--- src/rtl/wb_port_scheduler_if.sv ---
// wb_port_scheduler_if: ALU writeback, load issue/return, hazard-check and
// register-file write bundle for the write-port scheduler.
interface wb_port_scheduler_if #(
    parameter int DEPTH  = 4,
    parameter int ADDR_W = 5,
    parameter int DATA_W = 32
);
    localparam int CW = $clog2(DEPTH + 1);
    logic              alu_valid;
    logic              alu_ready;
    logic [ADDR_W-1:0] alu_addr;
    logic [DATA_W-1:0] alu_data;
    logic              ld_issue;
    logic [ADDR_W-1:0] ld_issue_addr;
    logic              ld_ret_valid;
    logic [ADDR_W-1:0] ld_ret_addr;
    logic [DATA_W-1:0] ld_ret_data;
    logic [ADDR_W-1:0] chk_rs;
    logic [ADDR_W-1:0] chk_rt;
    logic              hazard;
    logic              wr_en;
    logic [ADDR_W-1:0] wr_addr;
    logic [DATA_W-1:0] wr_data;
    logic [CW-1:0]     fifo_count;
    logic              issue_err;
    modport master (
        output alu_valid, alu_addr, alu_data, ld_issue, ld_issue_addr,
               ld_ret_valid, ld_ret_addr, ld_ret_data, chk_rs, chk_rt,
        input  alu_ready, hazard, wr_en, wr_addr, wr_data, fifo_count, issue_err
    );
    modport slave (
        input  alu_valid, alu_addr, alu_data, ld_issue, ld_issue_addr,
               ld_ret_valid, ld_ret_addr, ld_ret_data, chk_rs, chk_rt,
        output alu_ready, hazard, wr_en, wr_addr, wr_data, fifo_count, issue_err
    );
endinterface

--- src/rtl/wb_port_scheduler.sv ---
// wb_port_scheduler: arbitrates the register-file write port (load returns first, ALU via FIFO)
// and tracks outstanding loads for hazard detection. Define WB_BYPASS_EN for the empty-FIFO ALU bypass.
module wb_port_scheduler #(
    parameter int DEPTH  = 4,
    parameter int ADDR_W = 5,
    parameter int DATA_W = 32
) (
    input logic clock,
    input logic reset,
    wb_port_scheduler_if.slave bus
);
    localparam int CW   = $clog2(DEPTH + 1);
    localparam int PW   = $clog2(DEPTH);
    localparam int NREG = 1 << ADDR_W;

    logic [ADDR_W-1:0] mem_addr_q [DEPTH];
    logic [ADDR_W-1:0] mem_addr_d [DEPTH];
    logic [DATA_W-1:0] mem_data_q [DEPTH];
    logic [DATA_W-1:0] mem_data_d [DEPTH];
    logic [PW-1:0]     rd_ptr_q, rd_ptr_d, wr_ptr_q, wr_ptr_d, off;
    logic [CW-1:0]     count_q, count_d;
    logic [NREG-1:0]   busy_q, busy_d;
    logic              wr_en_q, wr_en_d, issue_err_q, issue_err_d;
    logic [ADDR_W-1:0] wr_addr_q, wr_addr_d;
    logic [DATA_W-1:0] wr_data_q, wr_data_d;
    logic              empty, push, pop, bypass, fifo_hit;

    assign empty         = count_q == '0;
    assign bus.alu_ready = count_q != CW'(DEPTH);
`ifdef WB_BYPASS_EN
    assign bypass = empty & ~bus.ld_ret_valid & bus.alu_valid;
`else
    assign bypass = 1'b0;
`endif
    assign push = bus.alu_valid & bus.alu_ready & ~bypass;
    assign pop  = ~bus.ld_ret_valid & ~empty;

    always_comb begin
        wr_en_d   = 1'b1;
        wr_addr_d = wr_addr_q;
        wr_data_d = wr_data_q;
        if (bus.ld_ret_valid) begin
            wr_addr_d = bus.ld_ret_addr;
            wr_data_d = bus.ld_ret_data;
        end else if (!empty) begin
            wr_addr_d = mem_addr_q[rd_ptr_q];
            wr_data_d = mem_data_q[rd_ptr_q];
        end else if (bypass) begin
            wr_addr_d = bus.alu_addr;
            wr_data_d = bus.alu_data;
        end else begin
            wr_en_d = 1'b0;
        end
        // Writes to r0 still consume their slot but never reach the register file.
        if (wr_addr_d == '0) wr_en_d = 1'b0;
        mem_addr_d = mem_addr_q;
        mem_data_d = mem_data_q;
        if (push) begin
            mem_addr_d[wr_ptr_q] = bus.alu_addr;
            mem_data_d[wr_ptr_q] = bus.alu_data;
        end
        wr_ptr_d = wr_ptr_q + PW'(push);
        rd_ptr_d = rd_ptr_q + PW'(pop);
        count_d  = count_q + CW'(push) - CW'(pop);
        busy_d   = busy_q;
        if (bus.ld_ret_valid) busy_d[bus.ld_ret_addr] = 1'b0;
        if (bus.ld_issue && bus.ld_issue_addr != '0) busy_d[bus.ld_issue_addr] = 1'b1;
        issue_err_d = bus.ld_issue & busy_q[bus.ld_issue_addr];
    end

    // Queued ALU results are not yet in the register file, so they count as pending writes.
    always_comb begin
        fifo_hit = 1'b0;
        off      = '0;
        for (int i = 0; i < DEPTH; i++) begin
            off = PW'(i) - rd_ptr_q;
            if (CW'(off) < count_q &&
                ((bus.chk_rs != '0 && mem_addr_q[i] == bus.chk_rs) ||
                 (bus.chk_rt != '0 && mem_addr_q[i] == bus.chk_rt)))
                fifo_hit = 1'b1;
        end
    end

    assign bus.hazard     = busy_q[bus.chk_rs] | busy_q[bus.chk_rt] | fifo_hit;
    assign bus.wr_en      = wr_en_q;
    assign bus.wr_addr    = wr_addr_q;
    assign bus.wr_data    = wr_data_q;
    assign bus.fifo_count = count_q;
    assign bus.issue_err  = issue_err_q;

    always_ff @(posedge clock) begin
        mem_addr_q <= mem_addr_d;
        mem_data_q <= mem_data_d;
    end

    always_ff @(posedge clock) begin
        if (reset) begin
            rd_ptr_q    <= '0;
            wr_ptr_q    <= '0;
            count_q     <= '0;
            busy_q      <= '0;
            wr_en_q     <= 1'b0;
            wr_addr_q   <= '0;
            wr_data_q   <= '0;
            issue_err_q <= 1'b0;
        end else begin
            rd_ptr_q    <= rd_ptr_d;
            wr_ptr_q    <= wr_ptr_d;
            count_q     <= count_d;
            busy_q      <= busy_d;
            wr_en_q     <= wr_en_d;
            wr_addr_q   <= wr_addr_d;
            wr_data_q   <= wr_data_d;
            issue_err_q <= issue_err_d;
        end
    end
endmodule

--- src/flat_wrapper.sv ---
// flat-port wrapper written by rule: the top's interface ports become plain ports
module wb_port_scheduler_flat 
#(
    parameter int DEPTH  = 4,
    parameter int ADDR_W = 5,
    parameter int DATA_W = 32
)
  (clock, reset, bus_alu_valid, bus_alu_addr, bus_alu_data, bus_ld_issue, bus_ld_issue_addr, bus_ld_ret_valid, bus_ld_ret_addr, bus_ld_ret_data, bus_chk_rs, bus_chk_rt, bus_alu_ready, bus_hazard, bus_wr_en, bus_wr_addr, bus_wr_data, bus_fifo_count, bus_issue_err);
  wb_port_scheduler_if #(.DEPTH(DEPTH), .ADDR_W(ADDR_W), .DATA_W(DATA_W)) bus_i ();
  input logic clock;
  input logic reset;
  input wire logic [$bits(bus_i.alu_valid)-1:0] bus_alu_valid;
  input wire logic [$bits(bus_i.alu_addr)-1:0] bus_alu_addr;
  input wire logic [$bits(bus_i.alu_data)-1:0] bus_alu_data;
  input wire logic [$bits(bus_i.ld_issue)-1:0] bus_ld_issue;
  input wire logic [$bits(bus_i.ld_issue_addr)-1:0] bus_ld_issue_addr;
  input wire logic [$bits(bus_i.ld_ret_valid)-1:0] bus_ld_ret_valid;
  input wire logic [$bits(bus_i.ld_ret_addr)-1:0] bus_ld_ret_addr;
  input wire logic [$bits(bus_i.ld_ret_data)-1:0] bus_ld_ret_data;
  input wire logic [$bits(bus_i.chk_rs)-1:0] bus_chk_rs;
  input wire logic [$bits(bus_i.chk_rt)-1:0] bus_chk_rt;
  output wire logic [$bits(bus_i.alu_ready)-1:0] bus_alu_ready;
  output wire logic [$bits(bus_i.hazard)-1:0] bus_hazard;
  output wire logic [$bits(bus_i.wr_en)-1:0] bus_wr_en;
  output wire logic [$bits(bus_i.wr_addr)-1:0] bus_wr_addr;
  output wire logic [$bits(bus_i.wr_data)-1:0] bus_wr_data;
  output wire logic [$bits(bus_i.fifo_count)-1:0] bus_fifo_count;
  output wire logic [$bits(bus_i.issue_err)-1:0] bus_issue_err;
  assign bus_i.alu_valid = bus_alu_valid;
  assign bus_i.alu_addr = bus_alu_addr;
  assign bus_i.alu_data = bus_alu_data;
  assign bus_i.ld_issue = bus_ld_issue;
  assign bus_i.ld_issue_addr = bus_ld_issue_addr;
  assign bus_i.ld_ret_valid = bus_ld_ret_valid;
  assign bus_i.ld_ret_addr = bus_ld_ret_addr;
  assign bus_i.ld_ret_data = bus_ld_ret_data;
  assign bus_i.chk_rs = bus_chk_rs;
  assign bus_i.chk_rt = bus_chk_rt;
  assign bus_alu_ready = bus_i.alu_ready;
  assign bus_hazard = bus_i.hazard;
  assign bus_wr_en = bus_i.wr_en;
  assign bus_wr_addr = bus_i.wr_addr;
  assign bus_wr_data = bus_i.wr_data;
  assign bus_fifo_count = bus_i.fifo_count;
  assign bus_issue_err = bus_i.issue_err;
  wb_port_scheduler #(.DEPTH(DEPTH), .ADDR_W(ADDR_W), .DATA_W(DATA_W)) u_core (.clock(clock), .reset(reset), .bus(bus_i));
endmodule
--- config.mk ---
export PLATFORM = ihp-sg13g2
export DESIGN_NAME = wb_port_scheduler_flat
export DESIGN_NICKNAME = d
export VERILOG_FILES = /design/src/rtl/wb_port_scheduler_if.sv /design/src/rtl/wb_port_scheduler.sv /design/src/flat_wrapper.sv
export SDC_FILE = /design/constraint.sdc
export NUM_CORES = 1
export LEC_CHECK = 0
export BUFFER_PORTS_ARGS = -buffer_cell sg13g2_buf_2
export CAP_MARGIN = 20
export CORE_MARGIN = 20
export CORE_UTILIZATION = 50
export CTS_CLUSTER_DIAMETER = 100
export DETAILED_ROUTE_END_ITERATION = 7
export PLACE_DENSITY = 0.78
export RECOVER_POWER = 25
export SLEW_MARGIN = 0
export SYNTH_ARGS = -nofsm -noshare
export SYNTH_HDL_FRONTEND = slang
export SYNTH_SLANG_ARGS = --single-unit
--- constraint.sdc ---
create_clock -name clock -period 2.45 [get_ports clock]
set_clock_uncertainty 0.05 [all_clocks]
set_input_delay 0.1225 -clock clock [delete_from_list [all_inputs] [get_ports clock]]
set_output_delay 0.1225 -clock clock [all_outputs]
set_load 0.1 [all_outputs]
-- Yosys cells after proc, flatten, opt, wreduce, memory -nomap -nowiden
Index checks and enable logic that the tools add are counted.
- flip-flop bits (word level): 226
- input port bits: 94
- output and inout bits: 44
- word-level logic and storage cells: 119
- add/sub/neg operators: 8
- $lt $le $gt $ge: 13
- equal/unequal tests: 10
- multiplexer cells: 34
- bitwise logic cells: 12
- reduce and logical (&&, ||, !) cells: 26
- operators by type and width (cell ; count):
    $mux W32 ; 7
    $bwmux W128 ; 1
    $bmux W32 S2 ; 1
    $demux W32 S2 ; 1
    $eq A5 B5 Y1 ; 8
    $and A32 B32 Y32 ; 1
    $not A32 Y32 ; 1
    $or A32 B32 Y32 ; 1
    $mux W5 ; 5
    $lt A5 B6 Y1 const B ; 4
    $bwmux W20 ; 1
    $logic_and A1 B1 Y1 ; 16
    $bmux W1 S5 ; 3
    $reduce_bool A5 Y1 ; 3
    $lt A2 B3 Y1 ; 4
    $mux W1 ; 11
    $bmux W5 S2 ; 1
    $demux W1 S5 ; 2
    $demux W5 S2 ; 1
    $ge A5 B1 Y1 const B ; 2
    $ge A3 B3 Y1 const B ; 2
    $not A2 Y3 ; 2
    $logic_not A5 Y1 ; 1
    $add A2 B1 Y2 ; 2
    other kinds (13) ; 22

-- Logic depth before layout (Yosys ltp)
Gate-level depths: netlist of run 1.
- depth after elaboration: 9
- gate-level depth with buffers: 10
- depth with buffers taken out: 6

-- Worst setup path after synthesis of run 1
OpenSTA, ideal clock, no wires.
- kind: register -> register
- start: register u_core.count_q[2] (netlist: u_core.bus.fifo_count[2])
- end: register u_core.mem_addr_q[12] (netlist name)
- library setup time: 122 ps
- arrival time: 2134 ps
- data required time: 2278 ps
- slack: 144 ps
- stages on the path, launching flop included: 11
- path buffers: 5
- period minus slack after synthesis: 2306 ps
- cell sequence: dfrbpq_1 buf_8 nand3b_1 and2_1 buf_4 nand2_1 or2_1 buf_2 buf_8 buf_8 mux2_1
- longest elaborated chain between the ends: 2
- RTL lines (item ; RTL line ; RTL):
    start, declared ; wb_port_scheduler.sv:21 ; logic [CW-1:0] count_q, count_d;
    start signal, assigned ; wb_port_scheduler.sv:109 ; count_q <= count_d;
    $ne A3 B3 Y1 ; wb_port_scheduler.sv:29 ; assign bus.alu_ready = count_q != CW'(DEPTH);
    named net bus_alu_ready ; flat_wrapper.sv:22 ; output wire logic [$bits(bus_i.alu_ready)-1:0] bus_alu_ready;
    $and A1 B1 Y1 ; wb_port_scheduler.sv:35 ; assign push = bus.alu_valid & bus.alu_ready & ~bypass;
    end signal, assigned ; wb_port_scheduler.sv:92 ; mem_addr_q <= mem_addr_d;
    end, declared ; wb_port_scheduler.sv:16 ; logic [ADDR_W-1:0] mem_addr_q [DEPTH];
The timed path passes the listed nets, and every way through them passes these cells.
A chain may end at the register's enable or synchronous reset.

-- Worst setup path after layout of run 1
- start: input port bus_chk_rs[0]
- end: output port bus_hazard
- longest elaborated chain between the ends: 9
- elaborated cells on any way between the ends: 25
- classes of those cells: eq/ne (4); mux (6); bitwise (2); reduce/logical (13)
- RTL lines (item ; RTL line ; RTL):
    start, declared ; flat_wrapper.sv:20 ; input wire logic [$bits(bus_i.chk_rs)-1:0] bus_chk_rs;
    $eq A5 B5 Y1 / $reduce_bool A5 Y1 (equally long branches) ; wb_port_scheduler.sv:78 ; ((bus.chk_rs != '0 && mem_addr_q[i] == bus.chk_rs) ||
    $logic_and A1 B1 Y1 ; wb_port_scheduler.sv:78 ;
    $logic_or A1 B1 Y1 ; wb_port_scheduler.sv:78 ;
    $logic_and A1 B1 Y1 ; wb_port_scheduler.sv:77 ; if (CW'(off) < count_q &&
    $mux W1 (4 in series) ; wb_port_scheduler.sv:77 ;
    $or A1 B1 Y1 (*) ; wb_port_scheduler.sv:84 ; assign bus.hazard = busy_q[bus.chk_rs] | busy_q[bus.chk_rt] | fifo_hit;
    end, declared ; flat_wrapper.sv:23 ; output wire logic [$bits(bus_i.hazard)-1:0] bus_hazard;
Every way passes the cells marked *; elsewhere a longest branch is shown, timed or not. The select of a mux whose other input is x is not followed.

==> metrics, run 1 <==
Post-Layout Cell Count 1,450; dpl cells 1,370; worst skew pair latency 0.29 ns; crit path kind input pin to output port; diode count 0; Worst EP required 2.28 ns; crit path time final 1.92 ns; Hold Crit Class input pin to register; max-fanout violation count 0; reg2reg path depth 9; CTS Buf Count 38; Synth warnings 1; fin crit share 0.784; Tot GR Track Use 0.0896; n_taps 0; DP Wirelength 32.7 mm; Final Setup Violations 0; Synth Area per Inst 21.5 um2; largest net degree at the start of global routing 9; width of the die 248 um; Finished Cell Area 26,400 um2; post-route ant nets 0; grt ovf 0; drt initial violations 538; Via density 6.00; IO Pins 138; status finished clean; Worst R2R Start u_core.bus.fifo_count[1]; number of antenna violations at the first check in global routing 0; Metal3 routed WL 17.9 mm; Final #Nets 1,542; sequential share of the synthesized area 0.510; count of standard-cell rows 54; via count 8,699; CTS tree done; WP buf/inv 4; data arrival time of the worst path 1.75 ns; global-route wire length before repair 64.8 mm; fmax 520 MHz; layout cell share with drive strength beyond 1 0.104; top cells by area, synth dfrbpq_1 (51%), mux2_1 (14%), mux4_1 (10%); Metal2 wire length 22.7 mm; crit path capture type output port; number of global-route vias before repair 9,070; start point of the critical path bus_chk_rs[0]; Metal4 Routed Length 1.66 mm; RSZ-0062 raised after global routing false; # H-tree levels 3; DRC Markers 0; CP startpoint kind input pin; Peak VDD IR 14.4 mV; drt wl/cell 29.1 um; Final Slew Violations 0; Initial Util 0.512; Routed Wire Length 42.2 mm; maxcap violations 0; Slew HR 0.793; die span in y 248 um; WHS 0.0388 ns; worst-path cell chain buf_2 > buf_1 > buf_1 > xor2_1 > nor3_1 > a22oi_1 > nand4_1 > a21oi_1 > nand4_1 > buf_2; Detailed Routing Iterations Pass 1 5; flop2flop setup slack 0.54 ns; final setup TNS 0 ns; Seq cells post-synth 226; post-synth top area cell dfrbpq_1; GPL Wtd Cong 0.509; PwrDens 417 nW/um2; count of cell types in the netlist 33; crit path to bus_hazard; family with the most delay on the worst path buffers and inverters; cell area after placement 24,200 um2; top cell type's share of synthesized area 0.510; Leak 1180 nW; Crit path depth 10; slowest CP cell buf_1; RR Endpoint u_core.bus.wr_data[2]; Layout area overhead 21.5%; clk sinks 226; die area 61,700 um2; Worst-Margin Slew 0.519 ns; Worst-path clk slew 0.03 ns; synthesized instance count 1,011; Max clock buf depth 3; CTS Root Cell buf_8; PortBufs 137; crit-path max FO 8; Post-CTS Resized 0; Core Area 42,400 um2; CP max stage delay 0.29 ns; final-report hold violation count 0; Mapped Area 21,700 um2
==> sequential cells by signal, indices dropped and copies added (netlist names) <==
name / cells
u_core.bus.wr_en: 1
u_core.busy_q: 32
u_core.rd_ptr_q: 2
u_core.bus.wr_data: 32
u_core.bus.fifo_count: 3
u_core.wr_ptr_q: 2
u_core.mem_addr_q: 20
u_core.bus.issue_err: 1
u_core.bus.wr_addr: 5
u_core.mem_data_q: 128
==> synth_stat cells <==
cell type,number
a21oi_1,107
a221oi_1,11
a22oi_1,9
and2_1,6
and3_1,1
and4_1,1
buf_1,40
buf_16,3
buf_2,23
buf_4,14
buf_8,11
dfrbpq_1,226
inv_1,8
mux2_1,165
mux4_1,58
nand2_1,91
nand2b_1,44
nand3_1,11
nand3b_1,3
nand4_1,4
nor2_1,54
nor2b_1,11
nor3_1,9
nor3_2,7
nor4_1,5
nor4_2,1
o21ai_1,41
or2_1,8
or2_2,2
or3_1,1
tiehi,1
xnor2_1,3
xor2_1,32
==> final cells by class <==
class,count,area (um2)
Tie cell,226,1640
Clock buffer,42,1710
Sequential cell,226,11100
Multi-Input combinational cell,685,9500
Fill cell,2053,16000
Timing Repair Buffer,263,2440
Inverter,8,43.5
==> where the power goes <==
group	internal (W)	switching, W
Combinational	0.000756	0.000758
Sequential	0.00587	0.000297
Clock	0.00222	0.00111
==> logic make-up after synthesis <==
family          share of synthesized area
buf+inv                            0.0525
other cells                      0.000334
simple gates                        0.101
xor+xnor                           0.0234
flops                               0.510
mux                                 0.240
compound gates                     0.0736
==> cells in the final DEF (no fill, tap or decap), types with 2 or more instances in the layout <==
master         netlist  final
a22oi_1              9      9
nor3_2               7      6
or2_2                2      2
nor2b_1             11     11
buf_2               23     99
mux4_1              58     58
nand3b_1             3      3
nand2b_1            44     44
or2_1                8      8
buf_8               11      9
nor3_1               9     10
xor2_1              32     32
xnor2_1              3      3
a21oi_1            107    107
mux2_1             165    165
a221oi_1            11     11
nor4_1               5      5
buf_1               40    125
buf_16               3     33
and2_1               6      6
tiehi                1    226
nand4_1              4      4
dfrbpq_1           226    226
dlygate4sd3_1        0     38
nor2_1              54     54
inv_1                8      8
nand2_1             91     91
nand3_1             11     11
o21ai_1             41     41
==> how the worst min path moves through the flow <==
stage	startpoint	to	cells after the start
final	bus_ld_ret_data[22]	u_core.bus.wr_data[22]	5
after global placement	u_core.bus.wr_data[29]	u_core.bus.wr_data[29]	2
after CTS	bus_alu_data[25]	u_core.mem_data_q[121]	2
after floorplan	bus_alu_data[4]	u_core.mem_data_q[100]	1
after global routing	bus_ld_ret_data[22]	u_core.bus.wr_data[22]	5
after detailed placement	u_core.bus.wr_data[24]	u_core.bus.wr_data[24]	2
==> per-stage QoR <==
step | utilization | worst slack (ns) | total power [W]
6_report | 0.622 | 0.528 | 0.0110
5_1_grt | 0.622 | 0.312 | 0.0113
4_1_cts | 0.624 | 0.550 | 0.0111
3_5_place_dp | 0.569 | 0.552 | 0.00769
3_3_place_gp | 0.569 | 0.589 | 0.00764
2_1_floorplan | - | 0.144 | 0.00732
==> routing by layer <==
layer,share of wire,vias up,GRT usage
Metal5,0.0010,-,0
Metal4,0.039,6,0.00241
Metal3,0.42,234,0.135
Metal2,0.54,3966,0.232
Metal1,-,4493,-
==> tightest hold or removal path: cells and delay by family <==
| family | cells | cell delay (ns) |
|---|---|---|
| buffers and inverters | 1 | 0.06 |
| AND/OR/NAND/NOR | 2 | 0.07 |
| AO/OA/AOI/OAI | 2 | 0.10 |
==> repair_timing <==
item | CTS | global route
endpoints found under the hold margin | 134 | 2
setup buffers | 0 | 0
hold buffers | 36 | 2
Power figures use the tool's default switching activity.
==> inputs of run 2 (changes only) <==
- clock period: 2.45 -> 1.85 ns (I/O delays scaled with it)
==> metrics, run 2 (same netlist as run 1, synthesis figures left out) <==
clk sinks 226 (unchanged); Finished Cell Area 27,100 um2 (+2.8%); final-report hold violation count 0 (unchanged); Pint 0.0118 W (+33%); fmax 542 MHz; PwrDens 541 nW/um2 (+30%); count of standard-cell rows 54 (unchanged); hold endpoint u_core.bus.wr_data[9]; Detailed Routing Iterations Pass 1 4 (-1); Layout area overhead 24.9%; Worst R2R Start u_core.bus.fifo_count[0]; fin crit share 0.996; Metal3 routed WL 18.8 mm (+5.3%); Clk pwr share 0.300 (-0.002); reg2reg path depth 7 (-2); die area 61,700 um2 (unchanged); status finished clean; # H-tree levels 3 (unchanged); hold path start bus_ld_ret_data[9]; layout cell share with drive strength beyond 1 0.125 (+0.0211); DP Wirelength 32.7 mm (about the same); register share of total power 0.558 (-0.002); Switching Share 0.197 (+0.000634); Core Area 42,400 um2 (unchanged); die span in y 248 um (unchanged); drt initial violations 495 (-8.0%); slowest CP cell dfrbpq_2; Worst-Margin Slew 0.540 ns (+0.0203 ns); Metal2 wire length 23.3 mm (+2.9%); Worst Hold Depth 5 (unchanged); CP max stage delay 0.23 ns (-0.06 ns); Via density 5.87 (-2.2%); crit path capture type output port; Worst-path clk slew 0.02 ns (about the same); Max clock buf depth 3 (unchanged); DRC Markers 0 (unchanged); GPL Wtd Cong 0.523 (+2.8%); worst skew pair latency 0.29 ns (about the same); number of global-route vias before repair 9,369 (+3.3%); width of the die 248 um (unchanged); Tot GR Track Use 0.0916 (+0.00199); post-route ant nets 0 (unchanged); CTS Buf Count 38 (unchanged); Final Slew Violations 0 (unchanged); Metal4 Routed Length 883 um (-47%); crit path kind register to output port; Initial Util 0.512 (unchanged); largest reg by FF count u_core.mem_data_q; via count 8,760 (+0.70%); cell area after placement 24,400 um2 (+1.0%); Hold Crit Class input pin to register; RSZ-0062 raised after global routing true; CP startpoint kind register; flop2flop setup slack 0.18 ns (-0.36 ns); Peak VDD IR 8.03 mV (-44%); n_taps 0 (unchanged); Largest register FFs 128 (unchanged); Worst EP required 1.71 ns (-0.57 ns); Final #Nets 1,585 (+2.8%); Leak 1150 nW (-2.9%); Psw 0.00289 W (+34%); worst-path cell chain or2_1 > a221oi_1 > buf_2 > a22oi_1 > nand4_1 > a21oi_1 > nand4_1 > buf_2 > buf_16; commonest non-fill, non-tap cell in the layout tiehi; number of antenna violations at the first check in global routing 0 (unchanged); final setup TNS 0 ns (unchanged); global-route wire length before repair 66.2 mm (+2.2%); crit path time final 1.84 ns; maxcap violations 0 (unchanged); most frequent cells in the layout tiehi (226), dfrbpq_1 (215), mux2_1 (165); max-fanout violation count 0 (unchanged); data arrival time of the worst path 1.70 ns (-0.05 ns); IO Pins 138 (unchanged); RR Endpoint u_core.mem_data_q[22]; Slew HR 0.785 (-0.00808); grt ovf 0 (unchanged); Final Setup Violations 0 (unchanged); drt wl/cell 28.9 um (-0.84%); crit-path max FO 6 (-2); largest net degree at the start of global routing 9 (unchanged); PortBufs 137 (unchanged); Routed Wire Length 43.1 mm (+2.1%); Gate power share 0.142 (+0.004); CTS tree done; diode count 0 (unchanged); CTS Root Cell buf_8
[run 2: area by class of cell]
class	instances	area [um2]
multi-input combinational	685	9510
timing repair buffer	306	3140
sequential	226	11100
inverter	8	43.5
clock buffer	42	1710
fill	2029	15300
tie	226	1640
[run 2: routing by layer]
layer,part of all wire,track usage,vias to the layer above
Metal3,0.44,0.142,175
Metal5,0.0025,0.000897,-
Metal4,0.020,0.000354,4
Metal2,0.54,0.233,4006
Metal1,-,-,4575
[run 2: worst max path at each step]
stage	depth (start not counted)	startpoint	end	slack, ns
2_1_floorplan	10	u_core.bus.fifo_count[2]	u_core.mem_addr_q[12]	-0.25
3_3_place_gp	10	bus_chk_rs[2]	bus_hazard	0.12
3_5_place_dp	10	bus_chk_rt[0]	bus_hazard	0.07
4_1_cts	8	u_core.mem_addr_q[9]	bus_hazard	0.01
5_1_grt	9	u_core.mem_addr_q[19]	bus_hazard	-0.12
6_report	9	u_core.mem_addr_q[6]	bus_hazard	0.007
[run 2: what timing repair did]
action | in CTS | in global routing
hold endpoints to repair | 175 | 0
resized for setup | 11 | 0
setup buffers | 5 | 0
pin swaps | 8 | 4
hold buffers | 63 | 0
endpoints found under the setup margin | 1 | 1
[run 2: worst max-delay path: cells and delay by family (launching register included)]
kind / cells / cell delay (ns)
flip-flops: 1 / 0.23
buffers and inverters: 3 / 0.37
AND/OR/NAND/NOR: 3 / 0.46
AO/OA/AOI/OAI: 3 / 0.36
[run 2: stage by stage]
stage	util	worst slack (ns)	std cells	hold WS [ns]	total power, W
floorplan	-	-0.248	1236	0.172	0.00972
global placement	0.575	0.115	1383	0.228	0.0102
detailed placement	0.575	0.0678	1383	0.229	0.0102
CTS	0.642	0.0111	1493	0.00127	0.0147
global route	0.640	-0.116	1493	0.00785	0.0151
finish	0.640	0.00667	1493	0.0211	0.0147
[run 2: power groups by stage]
stage / clock [W] / combinational [W] / sequential (W)
3_3_place_gp: 0 / 0.00195 / 0.00821
5_1_grt: 0.00463 / 0.00224 / 0.00827
2_1_floorplan: 0 / 0.00139 / 0.00833
4_1_cts: 0.00445 / 0.00210 / 0.00820
6_report: 0.00440 / 0.00209 / 0.00819
3_5_place_dp: 0 / 0.00198 / 0.00824
==> inputs of run 3 (changes only) <==
- CORE_MARGIN: 20 -> 24
- CTS_CLUSTER_DIAMETER: 100 -> not set
- clock period: 1.85 -> 2.22 ns (I/O delays scaled with it)
==> metrics, run 3 (same netlist as run 1, synthesis figures left out) <==
crit path time final 1.87 ns; worst skew pair latency 0.29 ns (about the same); Worst-path clk slew 0.03 ns (about the same); Largest register FFs 128 (unchanged); most frequent cells in the layout tiehi (226), dfrbpq_1 (224), mux2_1 (165); die area 65,800 um2 (+6.5%); PortBufs 137 (unchanged); PwrDens 458 nW/um2 (-15%); Hold Crit Class input pin to register; final setup TNS 0 ns (unchanged); drt wl/cell 30.0 um (+3.8%); dpl cells 1,379 (-0.29%); GPL Wtd Cong 0.524 (about the same); max-fanout violation count 0 (unchanged); IO Pins 138 (unchanged); Detailed Routing Iterations Pass 1 6 (+2); DP Worst Slack 0.391 ns (+0.324 ns); layout cell share with drive strength beyond 1 0.109 (-0.0167); post-route ant nets 0 (unchanged); CP max stage delay 0.25 ns (+0.02 ns); largest net degree at the start of global routing 9 (unchanged); area occupied by multi-input gates 9510 um2 (about the same); Worst-Margin Slew 0.484 ns (-0.0560 ns); fin crit share 0.842; Peak VDD IR 5.94 mV (-26%); Final Setup Violations 0 (unchanged); CP startpoint kind register; Final Slew Violations 0 (unchanged); RSZ-0062 raised after global routing false; cell area after placement 24,200 um2 (-0.68%); clk sinks 226 (unchanged); status finished clean; drt initial violations 405 (-18%); slowest CP cell buf_2; number of antenna violations at the first check in global routing 0 (unchanged); DRC Markers 0 (unchanged); via count 8,910 (+1.7%); Post-Layout Cell Count 1,465 (-1.9%); Post-CTS Resized 0 (-11); crit path kind register to output port; number of global-route vias before repair 9,289 (-0.85%); Routed Wire Length 43.9 mm (+1.8%); CTS tree done; final-report hold violation count 0 (unchanged); Sequential Area 11,100 um2 (-0.15%); total setup buffers inserted after CTS 0 (-5); Leak 1180 nW (+3.3%); Core Area 42,500 um2 (+0.23%); Initial Util 0.511 (-0.00118); Max clock buf depth 3 (unchanged); WP buf/inv 1 (-2); diode count 0 (unchanged); Tot GR Track Use 0.0872 (-0.00447); largest reg by FF count u_core.mem_data_q; DP Wirelength 33.9 mm (+3.7%); worst-path cell chain mux4_1 > and2_1 > nor4_1 > a22oi_1 > a21oi_1 > nand4_1 > buf_2; Worst EP required 2.06 ns (+0.35 ns); die span in y 256 um (+3.2%); n_taps 0 (unchanged); Final WS setup 0.352 ns (+0.345 ns); width of the die 256 um (+3.2%); crit-path max FO 4 (-2); grt ovf 0 (unchanged); CTS Buf Count 38 (unchanged); commonest non-fill, non-tap cell in the layout tiehi; Fillers 2,032 (+0.15%); crit path capture type output port; data arrival time of the worst path 1.71 ns (about the same); fmax 535 MHz; family with the most delay on the worst path simple AND/OR/NAND/NOR gates; global-route wire length before repair 66.7 mm (+0.72%); maxcap violations 0 (unchanged); Final #Nets 1,557 (-1.8%); Via density 6.08 (+3.7%); CTS Root Cell buf_8; Layout area overhead 22.4%; Slew HR 0.807 (+0.0223); # H-tree levels 3 (unchanged); count of standard-cell rows 54 (unchanged); Finished Cell Area 26,600 um2 (-2.0%)
[run 3: changes by cell type in the layout (fill, tap and decap cells not counted), sizes merged]
cell	previous run	this run
buf	285	276
dlygate4sd3	63	44
[run 3: worst min-delay path: stages]
cell     delay (ns)
buf_2          0.06
nand2_1        0.04
a21oi_1        0.05
a21oi_1        0.05
nor2_1         0.03
[run 3: worst paths after layout]
kind,depth (start not counted),to,from,slack (ns)
max reg2reg,8,u_core.mem_data_q[117],u_core.bus.fifo_count[0],0.47
max,7,bus_hazard,u_core.busy_q[10],0.35
min reg2reg,2,u_core.bus.wr_data[28],u_core.bus.wr_data[28],0.25
min,5,u_core.bus.wr_data[9],bus_ld_ret_data[9],0.03
[run 3: cell type report]
class,count,share of cell area
flip-flops and latches,226,0.416
multi-input cells,685,0.357
repair buffers,278,0.0986
clock buffers,42,0.0643
tie cells,226,0.0617
inverters,8,0.00164
[run 3: power breakdown]
| part | internal, W | switching, W | total (W) |
|---|---|---|---|
| clock | 0.00245 | 0.00123 | 0.00368 |
| sequential | 0.00648 | 0.000323 | 0.00680 |
| combinational | 0.000847 | 0.000850 | 0.00170 |
| total | 0.00978 | 0.00240 | 0.0122 |
[run 3: timing repair]
item	in CTS	in global routing
hold buffers	43	1
endpoints found under the setup margin	0	0
endpoints found under the hold margin	153	1
[run 3: per-stage QoR]
stage,total power (W),utilization,hold slack [ns]
after floorplan,0.00807,-,0.190
after global placement,0.00845,0.570,0.242
after detailed placement,0.00850,0.570,0.247
after CTS,0.0122,0.627,0.000513
after global routing,0.0126,0.625,0.00158
final,0.0122,0.625,0.0264
[run 3: metal layers]
metal / GRT usage / vias up / routed length, um
Metal3: 0.138 / 279 / 19200
Metal4: 0.00351 / 8 / 1710
Metal5: 0 / - / 48
Metal1: - / 4526 / -
Metal2: 0.216 / 4097 / 23000
